[config.mk]
export PLATFORM = ihp-sg13g2
export DESIGN_NAME = led_probe_scanner
export DESIGN_NICKNAME = d
export VERILOG_FILES = /design/src/rtl/led_probe_scanner.sv
export SDC_FILE = /design/constraint.sdc
export NUM_CORES = 1
export LEC_CHECK = 0
export BUFFER_PORTS_ARGS = -buffer_cell sg13g2_buf_2
export CORE_ASPECT_RATIO = 0.6
export CORE_MARGIN = 20
export CORE_UTILIZATION = 44
export CTS_CLUSTER_DIAMETER = 100
export DETAILED_ROUTE_END_ITERATION = 16
export HOLD_SLACK_MARGIN = 0.12
export PLACE_DENSITY = 0.73
export SETUP_SLACK_MARGIN = 0.3
export SLEW_MARGIN = 10
export SYNTH_ARGS = -nofsm -noshare
export SYNTH_HDL_FRONTEND = slang
export SYNTH_SLANG_ARGS = --single-unit
[constraint.sdc]
create_clock -name clk -period 1 [get_ports clk]
set_input_delay 0.2 -clock clk [delete_from_list [all_inputs] [get_ports clk]]
set_output_delay 0.2 -clock clk [all_outputs]
set_load 0.1 [all_outputs]
[src/rtl/led_probe_scanner.sv]
// ---------------------------------------------------------------------------
// led_probe_scanner: sweeps SYS_output_sel and streams settled SYS_leds out
// Revision: 1.0
// ---------------------------------------------------------------------------
`default_nettype none

module led_probe_scanner #(
  parameter int NUM_SEL       = 8,
  parameter int SETTLE_CYCLES = 2,
  parameter int SEL_W         = 3,
  parameter int LED_W         = 27
) (
  input  logic             clk,
  input  logic             SYS_reset,
  input  logic             start,
  input  logic             continuous,
  input  logic [LED_W-1:0] SYS_leds,
  output logic [SEL_W-1:0] SYS_output_sel,
  output logic             out_valid,
  input  logic             out_ready,
  output logic [SEL_W-1:0] out_sel,
  output logic [LED_W-1:0] out_data,
  output logic             out_last,
  output logic             busy,
  output logic             done
);

  localparam int               CNT_W    = (SETTLE_CYCLES > 1) ? $clog2(SETTLE_CYCLES) : 1;
  localparam logic [SEL_W-1:0] LAST_SEL = SEL_W'(NUM_SEL - 1);
  localparam logic [CNT_W-1:0] CNT_LAST = CNT_W'(SETTLE_CYCLES - 1);

  typedef enum logic [1:0] {
    IDLE   = 2'd0,
    SETTLE = 2'd1,
    OFFER  = 2'd2
  } state_t;

  state_t             state, state_n;
  logic [CNT_W-1:0]   cnt, cnt_n;
  logic [SEL_W-1:0]   sel_n, osel_n;
  logic [LED_W-1:0]   data_n;
  logic               valid_n, last_n, busy_n, done_n;

  always_ff @(posedge clk) begin
    if (SYS_reset) begin
      state          <= IDLE;
      cnt            <= '0;
      SYS_output_sel <= '0;
      out_valid      <= 1'b0;
      out_sel        <= '0;
      out_data       <= '0;
      out_last       <= 1'b0;
      busy           <= 1'b0;
      done           <= 1'b0;
    end else begin
      state          <= state_n;
      cnt            <= cnt_n;
      SYS_output_sel <= sel_n;
      out_valid      <= valid_n;
      out_sel        <= osel_n;
      out_data       <= data_n;
      out_last       <= last_n;
      busy           <= busy_n;
      done           <= done_n;
    end
  end

  always_comb begin
    state_n = state;
    cnt_n   = cnt;
    sel_n   = SYS_output_sel;
    valid_n = out_valid;
    osel_n  = out_sel;
    data_n  = out_data;
    last_n  = out_last;
    done_n  = 1'b0;

    case (state)
      IDLE: begin
        if (start) begin
          state_n = SETTLE;
          sel_n   = '0;
          cnt_n   = '0;
        end
      end
      SETTLE: begin
        if (cnt == CNT_LAST) begin
          state_n = OFFER;
          valid_n = 1'b1;
          osel_n  = SYS_output_sel;
          data_n  = SYS_leds;
          last_n  = (SYS_output_sel == LAST_SEL);
        end else begin
          cnt_n = cnt + CNT_W'(1);
        end
      end
      OFFER: begin
        // Record fields stay frozen here; only the handshake moves the sweep on.
        if (out_valid && out_ready) begin
          valid_n = 1'b0;
          cnt_n   = '0;
          if (SYS_output_sel != LAST_SEL) begin
            sel_n   = SYS_output_sel + SEL_W'(1);
            state_n = SETTLE;
          end else begin
            done_n  = 1'b1;
            sel_n   = '0;
            state_n = continuous ? SETTLE : IDLE;
          end
        end
      end
      default: state_n = IDLE;
    endcase

    busy_n = (state_n != IDLE);
  end

endmodule

`default_nettype wire

==> impl_metrics.json, run 1 <==
{
  "worst_endpoint_kind": "sequential cell input",
  "dp_slack_ns": 0.0605,
  "synth_area_leaders": "dfrbpq_1, nand2_1, a21oi_1, buf_8, nor2_1",
  "postCtsHoldBufs": 0,
  "seq_area_frac_synth_pct": 59.9,
  "initial_core_util_pct": 48.8,
  "die_y_um": 107,
  "post_synth_num_cell_types": 22,
  "cts_max_path_buffers": 2,
  "place.gp.congestion": 0.546,
  "crit_endpoint": "out_data[19]$_SDFFE_PP0P_/D",
  "yosys.area.top_type_share_pct": 59.9,
  "synth_area_um2": 3270,
  "syn_avg_cell_area_um2": 17.5,
  "ios": 69,
  "yosysTopAreaCell": "dfrbpq_1",
  "syn_inst": 187,
  "stop_stage": "5_1_grt",
  "htree_levels": 3,
  "die_w_um": 151,
  "rows": 16,
  "status": "stopped before the end",
  "dp_hpwl_um": 5530,
  "error": "[ERROR DPL-0038] Utilization greater than 100%, impossible to legalize",
  "cts_root_buffer": "buf_4",
  "cts.sinks": 40,
  "ys_warn_count": 1,
  "synth_seq_cells": 40,
  "placedCellCount": 303,
  "cts_buffers": 9,
  "port_buffers": 68,
  "grt_max_degree": 9
}
[stage by stage]
stage,hold WS [ns],cell area [um^2]
4_1_cts,0.137,6080
3_5_place_dp,0.281,4320
2_1_floorplan,0.294,3760
3_3_place_gp,0.277,4320
[repair_timing]
item,in CTS
gates resized for setup,147
cloned,0
endpoints found under the hold margin,0
pin swaps,7
setup buffers,38
endpoints found under the setup margin,76
[cell usage after synthesis]
cell type,number
nor2_1,8
nor2b_2,1
tiehi,1
buf_1,4
or2_1,3
buf_8,6
and2_1,1
nand3_1,3
buf_4,1
dfrbpq_1,40
nor3_1,1
nand4_1,2
nand2b_2,1
nand2_1,64
inv_1,3
o21ai_1,4
mux2_1,2
nor2_2,1
a22oi_1,2
nor2b_1,2
nand2b_1,2
a21oi_1,35
[cells by family after synthesis]
| logic type | count (synthesis) | synth area share [%] |
|---|---|---|
| flip-flops | 40 | 59.9 |
| other | 1 | 0.222 |
| AO/OA/AOI/OAI | 41 | 11.5 |
| buffers and inverters | 14 | 6.16 |
| multiplexers | 2 | 1.11 |
| AND/OR/NAND/NOR | 89 | 21.1 |
==> inputs of run 2 (changes only) <==
- CORE_ASPECT_RATIO: 0.6 -> not set
- CORE_UTILIZATION: 44 -> 29
- CTS_CLUSTER_DIAMETER: 100 -> not set
- HOLD_SLACK_MARGIN: 0.12 -> not set
- PLACE_DENSITY: 0.73 -> not set
- PLACE_DENSITY_LB_ADDON: not set -> 0.15
- SETUP_SLACK_MARGIN: 0.3 -> not set
==> impl_metrics.json, run 2 <==
{
  "peakVddDrop_uv": 9270,
  "path_clk_slew_ns": 0.05,
  "critPathKind": "reg -> reg",
  "cts_tree": "built",
  "synth_area_um2": 3270,
  "required_ns": 1.11,
  "rows": 27,
  "status": "complete, no violations",
  "grt.total_usage_pct": 4.61,
  "drt_iter0_drc": 54,
  "finalCritPeriodShare_pct": 90.1,
  "seq_area_frac_synth_pct": 59.9,
  "hold_start": "SYS_leds[13]",
  "worstHoldPathType": "in -> reg",
  "core_um2": 10800,
  "largest_reg_flops": 27,
  "power_leakage_uw": 0.410,
  "wl_metal4_um": 1,
  "die_area_um2": 21400,
  "nNetsFinal": 348,
  "fillers": 718,
  "place.gp.congestion": 0.504,
  "grt_pass1_wl_um": 10700,
  "ant_nets": 0,
  "insertion_delay_ns": 0.23,
  "wire_per_inst_um": 21.9,
  "drv_fanout": 0,
  "seq_power_share_pct": 67.5,
  "finalMaxSlewViolations": 0,
  "synthFlopType": "dfrbpq_1",
  "largestRegisters": "out_data x27, SYS_output_sel x3, out_sel x3",
  "hold_viol_final": 0,
  "drt_wl_total_um": 7040,
  "cts.sinks": 40,
  "vias": 1502,
  "synth_compound_area_share_pct": 11.5,
  "min_path_cells": 3,
  "rsz0062_at_grt": "false",
  "worstMarginPinSlew_ns": 0.225,
  "slew_headroom_pct": 91.0,
  "initial_core_util_pct": 30.4,
  "r2r-start": "state[1]",
  "syn_avg_cell_area_um2": 17.5,
  "intPower_uw": 2710,
  "cts_max_path_buffers": 2,
  "antenna_found_initial": 0,
  "timing.fmax_mhz": 1110,
  "cp.arrival_ns": 1.01,
  "yosys-top-cells-count": "nand2_1, dfrbpq_1, a21oi_1",
  "reg2reg_to": "busy",
  "worst_slack_ns": 0.0992,
  "cts_root_buffer": "buf_4",
  "top_register": "out_data",
  "antenna-diode-count": 0,
  "setup_tns_ns": 0,
  "yosysTopAreaCell": "dfrbpq_1",
  "setup_viol": 0,
  "maxCapViolations": 0,
  "grt_pass1_vias": 1638,
  "metal2Wirelength_um": 3890,
  "switching_share_pct": 17.8,
  "top_layer_used": "Metal4",
  "ios": 69,
  "htree_levels": 3,
  "die_y_um": 146,
  "die_w_um": 146,
  "via_per_inst": 4.68,
  "drive_gt1_share_pct": 29.3,
  "tap-cell-count": 0,
  "syn_inst": 187,
  "post_synth_num_cell_types": 22,
  "min_to": "out_data[13]",
  "wl_metal3_um": 3140,
  "synth_comb_area_leader": "simple AND/OR/NAND/NOR gates",
  "cellPowerDensity_nw_per_um2": 744,
  "synthXorXnorAreaFrac_pct": 0,
  "layout_min_cycle_time_ns": 0.901,
  "postCtsHoldBufs": 0,
  "yosysMostFrequentCell": "nand2_1",
  "start_kind": "flip-flop",
  "firstDrtPassIters": 4,
  "port_buffers": 68,
  "cts_buffers": 9,
  "r2r_slack_ns": 0.1,
  "reg2regPathDepth": 5,
  "dp_hpwl_um": 5710,
  "p_comb_share_pct": 8.8,
  "final_common_cell": "buf_2",
  "area_delta_synth_final_pct": 35.3,
  "synth-simple-area-share_pct": 21.1,
  "ys_warn_count": 1,
  "mostFrequentLayoutCells": "buf_2, nand2_1, tiehi",
  "fin_worst_skew_ns": 0.00560,
  "p_switching_uw": 585,
  "path_max_fanout": 4,
  "grt_overflow": 0,
  "cp-end-kind": "flip-flop",
  "synth_seq_cells": 40,
  "p_clk_share_pct": 23.7,
  "grt_max_degree": 9,
  "synthMuxAreaShare_pct": 1.11,
  "yosys.area.top_type_share_pct": 59.9,
  "drc": 0,
  "synth_area_leaders": "dfrbpq_1, nand2_1, a21oi_1, buf_8, nor2_1",
  "dp_slack_ns": 0.0735
}
==> run 2: layer usage <==
layer / vias up / GRT usage (%)
Metal5: - / 0
Metal4: 0 / 0
Metal2: 630 / 11.5
Metal1: 870 / -
Metal3: 2 / 7.40
==> run 2: kinds of logic (layout without fill, tap and decap cells) <==
group	Yosys count	count (layout)
muxes	2	2
DFF	40	40
and+or+nand+nor	89	89
buffers and inverters	14	109
other	1	40
AOI/OAI and AO/OA	41	41
==> run 2: repair_timing <==
action                                  4_1_cts  5_1_grt
resized for setup                             0        1
setup buffers                                 0        2
endpoints found under the setup margin        0        9
==> run 2: cell type report <==
cell class	count	area [um^2]	area share, %
repair buffers	90	869	19.6
multi-input cells	132	1100	24.9
clock buffers	16	181	4.10
tie cells	40	290	6.56
flip-flops and latches	40	1970	44.4
inverters	3	16.3	0.369
==> run 2: worst max path at each step <==
stage	endpoint	slack, ns	cells after the start	startpoint
3_3_place_gp	busy	0.08	5	SYS_reset
6_report	busy	0.1	5	state[1]
2_1_floorplan	SYS_output_sel[2]	0.11	4	SYS_output_sel[1]
3_5_place_dp	out_data[6]	0.07	6	state[1]
5_1_grt	out_data[14]	0.003	5	state[1]
4_1_cts	out_data[0]	0.06	6	state[1]
==> run 2: power groups by stage <==
| stage | registers, uW | clock network, uW | logic (uW) |
|---|---|---|---|
| floorplan | 2350 | 0 | 93.2 |
| global route | 2220 | 891 | 315 |
| CTS | 2220 | 825 | 290 |
| detailed placement | 2250 | 0 | 289 |
| finish | 2220 | 782 | 290 |
| global placement | 2250 | 0 | 290 |
==> run 2: per-stage QoR <==
stage,cell area [um^2],total power [uW],instances,utilization (%),hold slack (ns)
2_1_floorplan,3560,2450,226,-,0.293
3_3_place_gp,4220,2540,303,39.2,0.286
3_5_place_dp,4220,2540,303,39.2,0.290
4_1_cts,4400,3340,319,40.9,0.125
5_1_grt,4430,3430,321,41.1,0.115
6_report,4430,3290,321,41.1,0.135
==> run 2: worst max-delay path, stage by stage (launching register included) <==
cell and delay [ns]:
dfrbpq_1 0.18, nand2b_2 0.12, or2_1 0.16, buf_1 0.11, a21oi_1 0.10, or2_1 0.11
(Power assumes the default switching activity.)
